## src/rtl/hamming_pkg.sv

```systemverilog
// hamming_pkg: FSM state type, popcount mode constants and counter width helper
package hamming_pkg;
  typedef enum logic [1:0] {IDLE, ACC, DONE} state_t;
  localparam int MODE_XOR = 0;
  localparam int MODE_XNOR = 1;
  function automatic int cnt_w(input int cc);
    return cc > 1 ? $clog2(cc) : 1;
  endfunction
endpackage

```

## src/rtl/hamming_seq_acc_if.sv

```systemverilog
// hamming_seq_acc_if: start/beat/threshold inputs and busy/done/o/o_ge results; master drives beats, slave is the engine
interface hamming_seq_acc_if #(parameter int W = 5, parameter int OW = 8);
  logic start;
  logic in_valid;
  logic [W-1:0] g_input;
  logic [W-1:0] e_input;
  logic [OW-1:0] threshold;
  logic busy;
  logic done;
  logic [OW-1:0] o;
  logic o_ge;
  modport master(output start, in_valid, g_input, e_input, threshold, input busy, done, o, o_ge);
  modport slave(input start, in_valid, g_input, e_input, threshold, output busy, done, o, o_ge);
endinterface

```

## src/rtl/hamming_seq_acc_popcount_w.sv

```systemverilog
// popcount_w: combinational count of set bits; ports d_i (W bits in), cnt_o ($clog2(W+1) bits out)
module popcount_w #(parameter int W = 5, localparam int PW = $clog2(W + 1)) (
  input  logic [W-1:0]  d_i,
  output logic [PW-1:0] cnt_o
);
  always_comb begin
    cnt_o = '0;
    for (int i = 0; i < W; i++) cnt_o = cnt_o + PW'(d_i[i]);
  end
endmodule

```

## src/rtl/hamming_seq_acc.sv

```systemverilog
// hamming_seq_acc: W-bit-per-beat Hamming distance accumulator over N bits; ports clk, rst (sync active-low), bus (slave: start/in_valid/g/e/threshold in, busy/done/o/o_ge out)
module hamming_seq_acc import hamming_pkg::*; #(
  parameter int N = 160,
  parameter int W = 5,
  parameter int MODE = MODE_XOR
) (
  input logic clk,
  input logic rst,
  hamming_seq_acc_if.slave bus
);
  localparam int CC = N / W;
  localparam int OW = $clog2(N + 1);
  localparam int CW = cnt_w(CC);
  localparam int PW = $clog2(W + 1);
  state_t state_q;
  logic [CW-1:0] cnt_q;
  logic [OW-1:0] o_q, thr_q, o_d;
  logic ge_q;
  logic [W-1:0] bits;
  logic [PW-1:0] pc;
  assign bits = MODE == MODE_XNOR ? ~(bus.g_input ^ bus.e_input) : bus.g_input ^ bus.e_input;
  popcount_w #(.W(W)) u_pc (.d_i(bits), .cnt_o(pc));
  assign o_d = o_q + OW'(pc);
  always_ff @(posedge clk) begin
    if (!rst) begin
      state_q <= IDLE;
      cnt_q <= '0;
      o_q <= '0;
      thr_q <= '0;
      ge_q <= 1'b0;
    end else if (state_q == ACC) begin
      if (bus.in_valid) begin
        o_q <= o_d;
        ge_q <= o_d >= thr_q;
        cnt_q <= cnt_q == CW'(CC - 1) ? '0 : cnt_q + CW'(1);
        if (cnt_q == CW'(CC - 1)) state_q <= DONE;
      end
    end else if (bus.start) begin
      state_q <= ACC;
      cnt_q <= '0;
      o_q <= '0;
      thr_q <= bus.threshold;
    end
  end
  assign bus.busy = state_q == ACC;
  assign bus.done = state_q == DONE;
  assign bus.o = o_q;
  assign bus.o_ge = ge_q;
endmodule

```

## src/flat_wrapper.sv

```systemverilog
// flat-port wrapper written by rule: the top's interface ports become plain ports
module hamming_seq_acc_flat import hamming_pkg::*;
#(
  parameter int N = 160,
  parameter int W = 5,
  parameter int MODE = MODE_XOR
)
  (clk, rst, bus_start, bus_in_valid, bus_g_input, bus_e_input, bus_threshold, bus_busy, bus_done, bus_o, bus_o_ge);
  hamming_seq_acc_if #(.W(W), .OW(8)) bus_i ();
  input logic clk;
  input logic rst;
  input wire logic [$bits(bus_i.start)-1:0] bus_start;
  input wire logic [$bits(bus_i.in_valid)-1:0] bus_in_valid;
  input wire logic [$bits(bus_i.g_input)-1:0] bus_g_input;
  input wire logic [$bits(bus_i.e_input)-1:0] bus_e_input;
  input wire logic [$bits(bus_i.threshold)-1:0] bus_threshold;
  output wire logic [$bits(bus_i.busy)-1:0] bus_busy;
  output wire logic [$bits(bus_i.done)-1:0] bus_done;
  output wire logic [$bits(bus_i.o)-1:0] bus_o;
  output wire logic [$bits(bus_i.o_ge)-1:0] bus_o_ge;
  assign bus_i.start = bus_start;
  assign bus_i.in_valid = bus_in_valid;
  assign bus_i.g_input = bus_g_input;
  assign bus_i.e_input = bus_e_input;
  assign bus_i.threshold = bus_threshold;
  assign bus_busy = bus_i.busy;
  assign bus_done = bus_i.done;
  assign bus_o = bus_i.o;
  assign bus_o_ge = bus_i.o_ge;
  hamming_seq_acc #(.N(N), .W(W), .MODE(MODE)) u_core (.clk(clk), .rst(rst), .bus(bus_i));
endmodule
```

## config.mk

```make
export PLATFORM = ihp-sg13g2
export DESIGN_NAME = hamming_seq_acc_flat
export DESIGN_NICKNAME = d
export VERILOG_FILES = /design/src/rtl/hamming_pkg.sv /design/src/rtl/hamming_seq_acc_if.sv /design/src/rtl/hamming_seq_acc_popcount_w.sv /design/src/rtl/hamming_seq_acc.sv /design/src/flat_wrapper.sv
export SDC_FILE = /design/constraint.sdc
export NUM_CORES = 1
export LEC_CHECK = 0
export ABC_AREA = 1
export ABC_CLOCK_PERIOD_IN_PS = 1800
export CAP_MARGIN = 15
export CORE_UTILIZATION = 50
export DETAILED_ROUTE_END_ITERATION = 10
export DONT_BUFFER_PORTS = 1
export GPL_TIMING_DRIVEN = 1
export HOLD_SLACK_MARGIN = 0.02
export PLACE_DENSITY = 0.7
export SLEW_MARGIN = 20
export SYNTH_ARGS = -nofsm -noshare
export SYNTH_HDL_FRONTEND = slang
export SYNTH_SLANG_ARGS = --single-unit
```

## constraint.sdc

```tcl
create_clock -name clk -period 1.8 [get_ports clk]
set_clock_uncertainty 0.2 [all_clocks]
set_input_delay 0 -clock clk [delete_from_list [all_inputs] [get_ports clk]]
set_output_delay 0 -clock clk [all_outputs]
set_load 0.01 [all_outputs]
```

* After elaboration in Yosys (flattened, before gate mapping)
Index checks and enable logic that the tools add are counted.
Operators by class: add/sub/neg operators 6, order comparisons 1, mux-type cells 11, bitwise operators 2, eq/ne operators 5, reduce and logical (&&, ||, !) cells 5
Operators with widths (count):
- two-way mux 8 bit | 3
- two-way mux 5 bit | 4
- adder 8 x 3 -> 8 bit | 1
- greater-or-equal comparator 8 bit | 1
- two-way mux 2 bit | 4
- adder 3 x 1 -> 3 bit | 2
- AND reduction 2 bit | 3
- adder 5 x 1 -> 5 bit, second input constant | 1
- == test 5 bit, second input constant | 1
- bitwise XOR 5 bit | 1
- adder 2 x 1 -> 3 bit | 1
- AND reduction 3 bit | 1
- adder 1 x 1 -> 2 bit | 1
- == test 2 x 1 -> 1 bit, second input constant | 1
- == test 2 bit, second input constant | 1
- != test 2 x 1 -> 1 bit, second input constant | 1
- != test 2 bit, second input constant | 1
- nonzero test 2 bit | 1
- NOT 1 bit | 1
Word-level totals: output and inout bits 11, input port bits 22, register bits 24

* Longest topological paths before layout
Gate-level depths: netlist (run 1).
word-level depth 8, gate-level depth with buffers 23, depth with buffers taken out 23

* Modules after synthesis
A second synthesis (run 1) with hierarchy kept.
Second synthesis, totals: cells, all modules 192, area, all modules 2647.2 um^2
By module, submodules not included:
- hamming_seq_acc | cells an instance 175, sequential area each 1175.7 um^2, area an instance 2482.1 um^2, times used 1
- popcount_w | cells an instance 17, sequential area each 0.0 um^2, area an instance 165.1 um^2, times used 1

* Least setup slack after synthesis (run 1)
Ideal clock, no wire load.
path type input -> register, start point input bus_g_input[0], end point register u_core.ge_q (netlist: u_core.bus.o_ge), slack 26 ps, required time 1476 ps, data arrival time 1450 ps, setup time 124 ps, stages 18, path through xnor2_1 -> nand2_2 -> nand2_2 -> nand2_1 -> nand3_1 -> a21oi_2 -> xnor2_1 -> nand2_2 -> nand3_1 -> nand4_1 -> nor2_2 -> xor2_1 -> nor2_1 -> a21oi_2 -> nand2_1 -> nand2_1 -> nand2_2 -> a21oi_2
Between the ends: word-level cells in the longest chain between the ends 7
Ends and longest elaborated chain:
- from (decl) | line flat_wrapper.sv:14 | input wire logic [$bits(bus_i.g_input)-1:0] bus_g_input;
- bitwise XOR 5 bit | line hamming_seq_acc.sv:21 | assign bits = MODE == MODE_XNOR ? ~(bus.g_input ^ bus.e_input) : bus.g_input ^ bus.e_input;
- adder 1 x 1 -> 2 bit | line hamming_seq_acc_popcount_w.sv:8 | for (int i = 0; i < W; i++) cnt_o = cnt_o + PW'(d_i[i]);
- adder 2 x 1 -> 3 bit | line hamming_seq_acc_popcount_w.sv:8
- adder 3 x 1 -> 3 bit (2 in a row) | line hamming_seq_acc_popcount_w.sv:8
- adder 8 x 3 -> 8 bit | line hamming_seq_acc.sv:23 | assign o_d = o_q + OW'(pc);
- greater-or-equal comparator 8 bit | line hamming_seq_acc.sv:34 | ge_q <= o_d >= thr_q;
- to (signal assigned) | line hamming_seq_acc.sv:34
- to (decl) | line hamming_seq_acc.sv:18 | logic ge_q;
No other way between the ends. A chain may end at the register's enable or synchronous reset.

* Worst setup path in the final report (run 1)
start point input bus_g_input[2], end point register u_core.ge_q (netlist: u_core.bus.o_ge)
Between the ends: word-level cells in the longest chain between the ends 6
Ends and longest elaborated chain (line):
- bitwise XOR 5 bit | hamming_seq_acc.sv:21
- adder 2 x 1 -> 3 bit | hamming_seq_acc_popcount_w.sv:8
- adder 3 x 1 -> 3 bit (2 in a row) | hamming_seq_acc_popcount_w.sv:8
- adder 8 x 3 -> 8 bit | hamming_seq_acc.sv:23
- greater-or-equal comparator 8 bit | hamming_seq_acc.sv:34
No other way between the ends.

==> impl_metrics.toml, run 1 <==
[timing]
rsz0062_at_grt = "true"
fin_crit_ns = 1.73
tightest_slew_ns = 0.184
relSlewSlack = 0.927
max_freq_ghz = 0.579
setup_tns_ns = 0
whs_ns = 0.0976
drv_fanout = 0
drv_slew = 0
fin_crit_sh = 0.960
hold_viol = 0
setup_viol = 0

[setup_path]
cp_slowest_cell = "dlygate4sd3_1"
slowest_delay_ns = 0.36
critPathMaxFanout = 4
crit_chain = "dlygate4sd3_1 > xor2_1 > nor2b_2 > nand2_2 > nand3_1 > nand3_1 > nand2b_1 > nand2_2 > nor2_1 > nor2b_1 > nand2_1 > nand2_1 > nand2_1 > nand2_1 > nand2_2 > nand2_2 > a21oi_2"
cp.required_ns = 1.67
crit_type = "in -> reg"
startpoint_type = "input port"
arrival_ns = 1.60
end_kind = "flip-flop"

[placement]
gp_congestion = 0.506
hpwl_mm = 3.55
io_buffers = 0

[global_route]
grtUsageTotal = 0.0561
overflow = 0
grt_pass1_wl_mm = 7.50
grt_pass1_vias = 1356
grt_max_degree = 14
antenna_found_initial = 0

[clock_tree]
clkSinkCount = 24
cts_buffer_depth = 2
cts_buffers = 5
htree_levels = 2
clk_pin_slew_ns = 0.05
cts_root_buffer = "buf_4"
insertion_delay_ns = 0.19
cts_tree = "done"

[routing]
drtAntennaViolNets = 0
first_iter_violations = 53
via_count = 1334
firstDrtPassIters = 4
wire_per_inst_um = 18.4
dr_wl_metal3_mm = 1.98
wl_metal4_um = 82
routed_wirelength_mm = 4.74
wl_metal2_mm = 2.67
avgViaCountPerCell = 5.17
route.detailed.drc = 0

[die]
initial_utilization = 0.513
core_area_um2 = 5240
dieArea_um2 = 11700
io_pins = 33
die_h_um = 108
die_x_um = 108
n_tap_cell = 0
placementRows = 19

[synth]
avgSynthCellArea_um2 = 13.6
synth_seq_cells = 24
synthTopCellsByArea = "dfrbpq_1 (44%), nand2_1 (12%), a21oi_1 (8.8%), inv_1 (5.3%), nand3_1 (4.7%)"
synth_ff_type = "dfrbpq_1"
synth_top_cell_by_area = "dfrbpq_1"
ys_seq_area_frac = 0.438
syn-cell-area_um2 = 2690
synth_warnings = 1
yosysUniqueCellTypes = 22
synth_top_area_share = 0.438
synthCells = 198

[power]
power_density_nw_per_um2 = 364
power_mw = 1.21
ir_drop_mv = 4.77
total_leakage_power_nw = 133

[run_status]
status = "complete, no violations"

[layout]
area_delta_synth_final_pct = 24.3
nNetsFinal = 282
layout-drive-gt1-share = 0.101
diodes = 0
final_util = 0.637

[hold_path]
hold_class = "reg -> reg"

[run]
maxCapViolCount = 0
-- metal layers --
| layer | track usage | share of wire |
|---|---|---|
| Metal2 | 0.142 | 0.56 |
| Metal3 | 0.0881 | 0.42 |
| Metal4 | 0.00203 | 0.017 |
| Metal5 | 0 | 0 |
-- layout by cell type, fill, tap and decap left out, drive strengths merged --
cell type    instances
nand2               49
a21oi               31
inv                 27
tiehi               24
dfrbpq              24
buf                 22
dlygate4sd3         18
nand3               14
nor2                13
o21ai                9
xor2                 8
xnor2                7
nand2b               3
nor2b                3
a21o                 2
nor3                 2
nand4                1
a22oi                1
-- kinds of logic after synthesis --
logic type / Yosys count / synth area share
other cells: 1 / 0.00270
buf+inv: 30 / 0.0635
flops: 24 / 0.438
compound gates: 43 / 0.159
xor+xnor: 15 / 0.0810
simple gates: 85 / 0.257
-- synth_stat cells, types with 2 or more instances --
library cell	instances
nor2_1	12
a21o_1	2
a21oi_2	5
nand2_1	43
nor3_1	2
xnor2_1	7
nand2b_1	3
nor2b_1	2
dfrbpq_1	24
xor2_1	8
a21oi_1	26
nand3_1	14
o21ai_1	9
buf_1	3
inv_1	26
nand2_2	6
-- sequential cells by signal, summed over array words and instances, names as in the netlist --
name             count
u_core.state_q       2
u_core.cnt_q         5
u_core.thr_q         8
u_core.bus.o_ge      1
u_core.bus.o         8
-- worst max-delay path, delay by kind of cell --
family / cells / cell delay, ns
AO/OA/AOI/OAI: 1 / 0.06
buffers and inverters: 1 / 0.36
AND/OR/NAND/NOR: 14 / 1.03
XOR/XNOR: 1 / 0.15
-- repair_timing --
item | 4_1_cts | 5_1_grt
setup buffers | 0 | 4
endpoints found under the hold margin | 24 | 0
setup endpoints to repair | 0 | 1
gates resized for setup | 0 | 7
hold buffers | 18 | 0
-- area by class of cell --
class	instances	area, um^2
clock buffers	5	72.6
fillers	293	1900
inverters	27	151
multi-input cells	143	1340
flip-flops and latches	24	1180
tie cells	24	174
repair buffers	35	421
-- through the flow --
step	worst slack [ns]	instances	cell area, um^2
floorplan	0.0258	221	2850
global placement	0.0243	229	2910
detailed placement	-0.0865	229	2910
CTS	0.0428	252	3280
global route	-0.0676	258	3340
finish	0.0717	258	3340
-- path summary, 6_finish.rpt --
kind              startpoint         endpoint  slack [ns]  cells past startpoint
max           bus_g_input[2]  u_core.bus.o_ge        0.07                     17
min          u_core.cnt_q[2]  u_core.cnt_q[2]         0.1                      2
max reg2reg  u_core.bus.o[1]  u_core.bus.o_ge        0.09                     16
min reg2reg  u_core.cnt_q[2]  u_core.cnt_q[2]         0.1                      2
-- power breakdown --
| group | switching [mW] | internal (mW) |
|---|---|---|
| clock | 0.115 | 0.103 |
| sequential | 0.00971 | 0.750 |
| combinational | 0.128 | 0.109 |
(Power assumes the default switching activity.)
==> run 2: changes to the inputs <==
PLACE_DENSITY = unset   (was 0.7)
PLACE_DENSITY_LB_ADDON = 0.1   (was unset)
TNS_END_PERCENT = 20   (was unset)
==> impl_metrics.toml, run 2 (same netlist as run 1, synthesis figures left out) <==
[clock_tree]
clk_pin_slew_ns = 0.05
htree_levels = 2
clkSinkCount = 24
cts_buffer_depth = 2
cts_buffers = 5
cts_tree = "done"
insertion_delay_ns = 0.19
cts_root_buffer = "buf_4"

[timing]
relSlewSlack = 0.924
setup_tns_ns = 0
hold_viol = 0
rsz0062_at_grt = "true"
drv_slew = 0
max_freq_ghz = 0.578
fin_crit_ns = 1.73
tightest_slew_ns = 0.191
whs_ns = 0.0924
fin_crit_sh = 0.962
setup_viol = 0
drv_fanout = 0
worst_slack_ns = 0.0691

[global_route]
grt_pass1_vias = 1331
grtUsageTotal = 0.0603
grt_pass1_wl_mm = 7.99
grt_max_degree = 14
overflow = 0
antenna_found_initial = 0

[setup_path]
cp.required_ns = 1.67
startpoint_type = "flip-flop"
end_kind = "flip-flop"
ff2ff_setup_slack_ns = 0.07
crit_type = "reg -> reg"
arrival_ns = 1.60
r2r-end = "u_core.bus.o_ge"
reg2regPathDepth = 19
critPathMaxFanout = 5
timing.rr.start = "u_core.bus.o[0]"

[die]
n_tap_cell = 0
die_x_um = 108
io_pins = 33
die_h_um = 108
core_area_um2 = 5240
initial_utilization = 0.513
placementRows = 19
dieArea_um2 = 11700

[placement]
hpwl_mm = 3.83
placed_cells_incl_taps = 233
place_ws_ns = -0.0996
gp_congestion = 0.508
io_buffers = 0

[run_status]
status = "complete, no violations"

[routing]
drtAntennaViolNets = 0
routed_wirelength_mm = 5.07
avgViaCountPerCell = 5.21
firstDrtPassIters = 4
route.detailed.drc = 0
wire_per_inst_um = 19.3
via_count = 1364
first_iter_violations = 53

[power]
power_density_nw_per_um2 = 363
total_leakage_power_nw = 132
ir_drop_mv = 4.77

[run]
maxCapViolCount = 0

[layout]
layout-drive-gt1-share = 0.115
diodes = 0
final_cell_mix = "nand2_1 (37), inv_1 (26), a21oi_1 (25), buf_1 (24), tiehi (24)"
area_delta_synth_final_pct = 25.1
fin_cells = 262
nNetsFinal = 286
layout_commonest_cell = "nand2_1"

[hold_path]
hold_start = "u_core.cnt_q[4]"
hold_class = "reg -> reg"
hold_depth = 2
min_to = "u_core.cnt_q[4]"
==> run 2: cell count changes in the layout (fill, tap and decap cells not counted), sizes merged <==
cell         delta
dlygate4sd3     -3
buf             +7
==> run 2: worst max-delay path by stage <==
stage	from	to	slack, ns	cells past startpoint
2_1_floorplan	bus_g_input[0]	u_core.bus.o_ge	0.03	18
3_3_place_gp	bus_g_input[0]	u_core.bus.o_ge	-0.006	22
3_5_place_dp	bus_g_input[0]	u_core.bus.o_ge	-0.1	22
4_1_cts	u_core.bus.o[0]	u_core.bus.o_ge	0.007	19
5_1_grt	bus_e_input[1]	u_core.bus.o_ge	-0.09	22
6_report	u_core.bus.o[0]	u_core.bus.o_ge	0.07	19
==> run 2: area by class of cell <==
cell class | count | area, um^2
fill | 283 | 1880
multi-input combinational | 143 | 1370
sequential | 24 | 1180
timing repair buffer | 39 | 419
tie | 24 | 174
inverter | 27 | 149
clock buffer | 5 | 72.6
==> run 2: through the flow <==
step                      area [um^2]  utilization  power [mW]
final                            3360        0.642        1.22
after floorplan                  2850            -       0.916
after CTS                        3260        0.622        1.20
after global placement           2940        0.561       0.955
after global routing             3360        0.642        1.28
after detailed placement         2940        0.561       0.965
==> run 2: metal layers <==
metal   up-vias  GRT usage  wire length, um
Metal5        -          0                0
Metal4        0          0              133
Metal3       25     0.0749             1810
Metal2      579      0.181             3120
Metal1      760          -                -
==> run 2: repair_timing <==
action / 4_1_cts / 5_1_grt
gates resized for setup: 0 / 11
hold buffers: 15 / 0
hold endpoints to repair: 24 / 0
setup buffers: 0 / 8
setup endpoints to repair: 0 / 1
==> run 2: power by group <==
| group | switching [mW] | internal [mW] |
|---|---|---|
| Combinational | 0.137 | 0.109 |
| Clock | 0.112 | 0.102 |
| Sequential | 0.0111 | 0.751 |
==> run 2: worst max-delay path, cell delays in order (launching register included) <==
cell	delay, ns
dfrbpq_2	0.23
inv_1	0.05
nand3_1	0.05
nand2_2	0.06
nor2b_2	0.08
nand2_2	0.06
nand3_1	0.06
buf_1	0.09
nand3_1	0.15
nand2b_1	0.12
nand2_2	0.07
nor2_2	0.05
nor2b_1	0.03
nand2_1	0.04
nand2_2	0.05
nand2_2	0.04
nand2_2	0.05
nand2_2	0.03
nand2_2	0.05
a21oi_2	0.05
==> run 3: changes to the inputs <==
ABC_CLOCK_PERIOD_IN_PS = 1520   (was 1800)
GPL_TIMING_DRIVEN = unset   (was 1)
SKIP_LAST_GASP = 1   (was unset)
clock period = 1.52 ns   (was 1.8 ns; I/O delays follow)
==> impl_metrics.toml, run 3 (same netlist as run 1, synthesis figures left out) <==
[power]
p_int_mw = 1.16
power_density_nw_per_um2 = 422
p_seq_frac = 0.614
switching_share = 0.212
power_mw = 1.47
power_frac_comb = 0.214
p_sw_mw = 0.310
ir_drop_mv = 4.07
total_leakage_power_nw = 125
p_clk_frac = 0.171

[timing]
worst_slack_ns = -0.202
drv_slew = 0
whs_ns = -0.301
hold_viol = 11
tightest_slew_ns = 0.188
fin_crit_sh = 1.13
setup_viol = 4
max_freq_ghz = 0.581
rsz0062_at_grt = "true"
relSlewSlack = 0.925
drv_fanout = 0
fin_crit_ns = 1.72

[setup_path]
startpoint_type = "input port"
end_kind = "flip-flop"
crit_chain = "xnor2_1 > nand2_2 > nand2_2 > buf_1 > a21oi_2 > xnor2_1 > xnor2_1 > nand2_2 > nand3_1 > buf_2 > nand3_1 > nand2b_1 > nand2_2 > nor2_2 > nor2b_1 > nand2_1 > nand2_2 > nand2_2 > nand2_2 > nand2_2 > nand2_2 > a21oi_2"
critPathMaxFanout = 4
crit_type = "in -> reg"
cp_common_cell = "nand2_2"
cp_slowest_cell = "xnor2_1"
cp.required_ns = 1.39
arrival_ns = 1.59
crit_family = "simple AND/OR/NAND/NOR gates"
slowest_delay_ns = 0.14
worst-path-buf-inv = 2

[layout]
layout-drive-gt1-share = 0.115
regArea_um2 = 1180
fin_cells = 279
multiInputGateArea_um2 = 1370
diodes = 0
final_util = 0.662
final_area_um2 = 3470
layout_commonest_cell = "buf_1"
nNetsFinal = 303
area_delta_synth_final_pct = 29.2
final_cell_mix = "buf_1 (40), nand2_1 (37), inv_1 (26), a21oi_1 (25), tiehi (24)"
num-fill-cells = 284

[global_route]
grtUsageTotal = 0.0634
grt_max_degree = 14
antenna_found_initial = 0
grt_pass1_wl_mm = 8.41
overflow = 0
grt_pass1_vias = 1416

[routing]
via_count = 1422
avgViaCountPerCell = 5.10
wire_per_inst_um = 18.7
route.detailed.drc = 0
routed_wirelength_mm = 5.21
drtAntennaViolNets = 0
first_iter_violations = 68
firstDrtPassIters = 4

[clock_tree]
htree_levels = 2
cts_tree = "done"
clkSinkCount = 24
cts_hold_buf = 13
cts_root_buffer = "buf_4"
clk_pin_slew_ns = 0.04
cts_buffers = 5
cts_buffer_depth = 2
insertion_delay_ns = 0.19

[placement]
io_buffers = 0
placed_cells_incl_taps = 255
hpwl_mm = 3.93
dpl_cell_area_um2 = 3100
place_ws_ns = -0.374
gp_congestion = 0.512

[die]
placementRows = 19
core_area_um2 = 5240
n_tap_cell = 0
die_h_um = 108
die_x_um = 108
initial_utilization = 0.513
io_pins = 33
dieArea_um2 = 11700

[run_status]
status = "finished with violations"
violations = "negative hold slack, negative setup slack"

[hold_path]
hold_class = "in -> reg"

[run]
maxCapViolCount = 0
## run 3: cell types whose count changed in the layout (fill, tap and decap cells not counted), sizes merged
| cell | previous run | this run |
|---|---|---|
| buf | 29 | 48 |
| dlygate4sd3 | 15 | 13 |
## run 3: repair_timing
item                                    4_1_cts  5_1_grt
hold endpoints to repair                     24       11
setup buffers                                 3        4
cloned                                        0        0
pin swaps                                     6       12
endpoints found under the setup margin        4       12
resized for setup                             6        6
## run 3: stage by stage
stage | hold slack, ns | TNS, ns
after CTS | -0.302 | -0.206
after global routing | -0.310 | -1.24
after detailed placement | -0.102 | -1.10
after floorplan | -0.114 | -0.473
after global placement | -0.104 | -0.646
final | -0.301 | -0.283
## run 3: per-layer routing
metal,wire length [um],GRT usage
Metal4,73,0
Metal2,3290,0.189
Metal5,0,0
Metal3,1850,0.0800
## run 3: worst paths after layout
check,end,depth (start not counted),slack (ns),start
setup / recovery,u_core.bus.o_ge,22,-0.20,bus_g_input[0]
hold / removal,u_core.cnt_q[4],2,-0.30,rst
setup reg to reg,u_core.bus.o_ge,17,-0.19,u_core.bus.o[1]
hold reg to reg,u_core.cnt_q[4],2,0.09,u_core.cnt_q[4]
## run 3: final cells by class
class | count | area share
Tie cell | 24 | 0.0502
Timing Repair Buffer | 56 | 0.153
Sequential cell | 24 | 0.339
Clock buffer | 5 | 0.0209
Multi-Input combinational cell | 143 | 0.394
Inverter | 27 | 0.0429
## run 3: power by group through the flow
stage	combinational, mW	clock (mW)	sequential (mW)
after CTS	0.293	0.259	0.900
after floorplan	0.176	0	0.909
after global routing	0.352	0.284	0.901
final	0.314	0.251	0.900
after global placement	0.247	0	0.910
after detailed placement	0.258	0	0.911
## run 3: worst register-to-register path: cells and delay by family (launching register included)
| family | cells | stage delay, ns |
|---|---|---|
| xor gates and xnor gates | 2 | 0.26 |
| buffers and inverters | 1 | 0.09 |
| DFF | 1 | 0.20 |
| and+or+nand+nor | 13 | 0.79 |
| AOI/OAI and AO/OA | 1 | 0.05 |
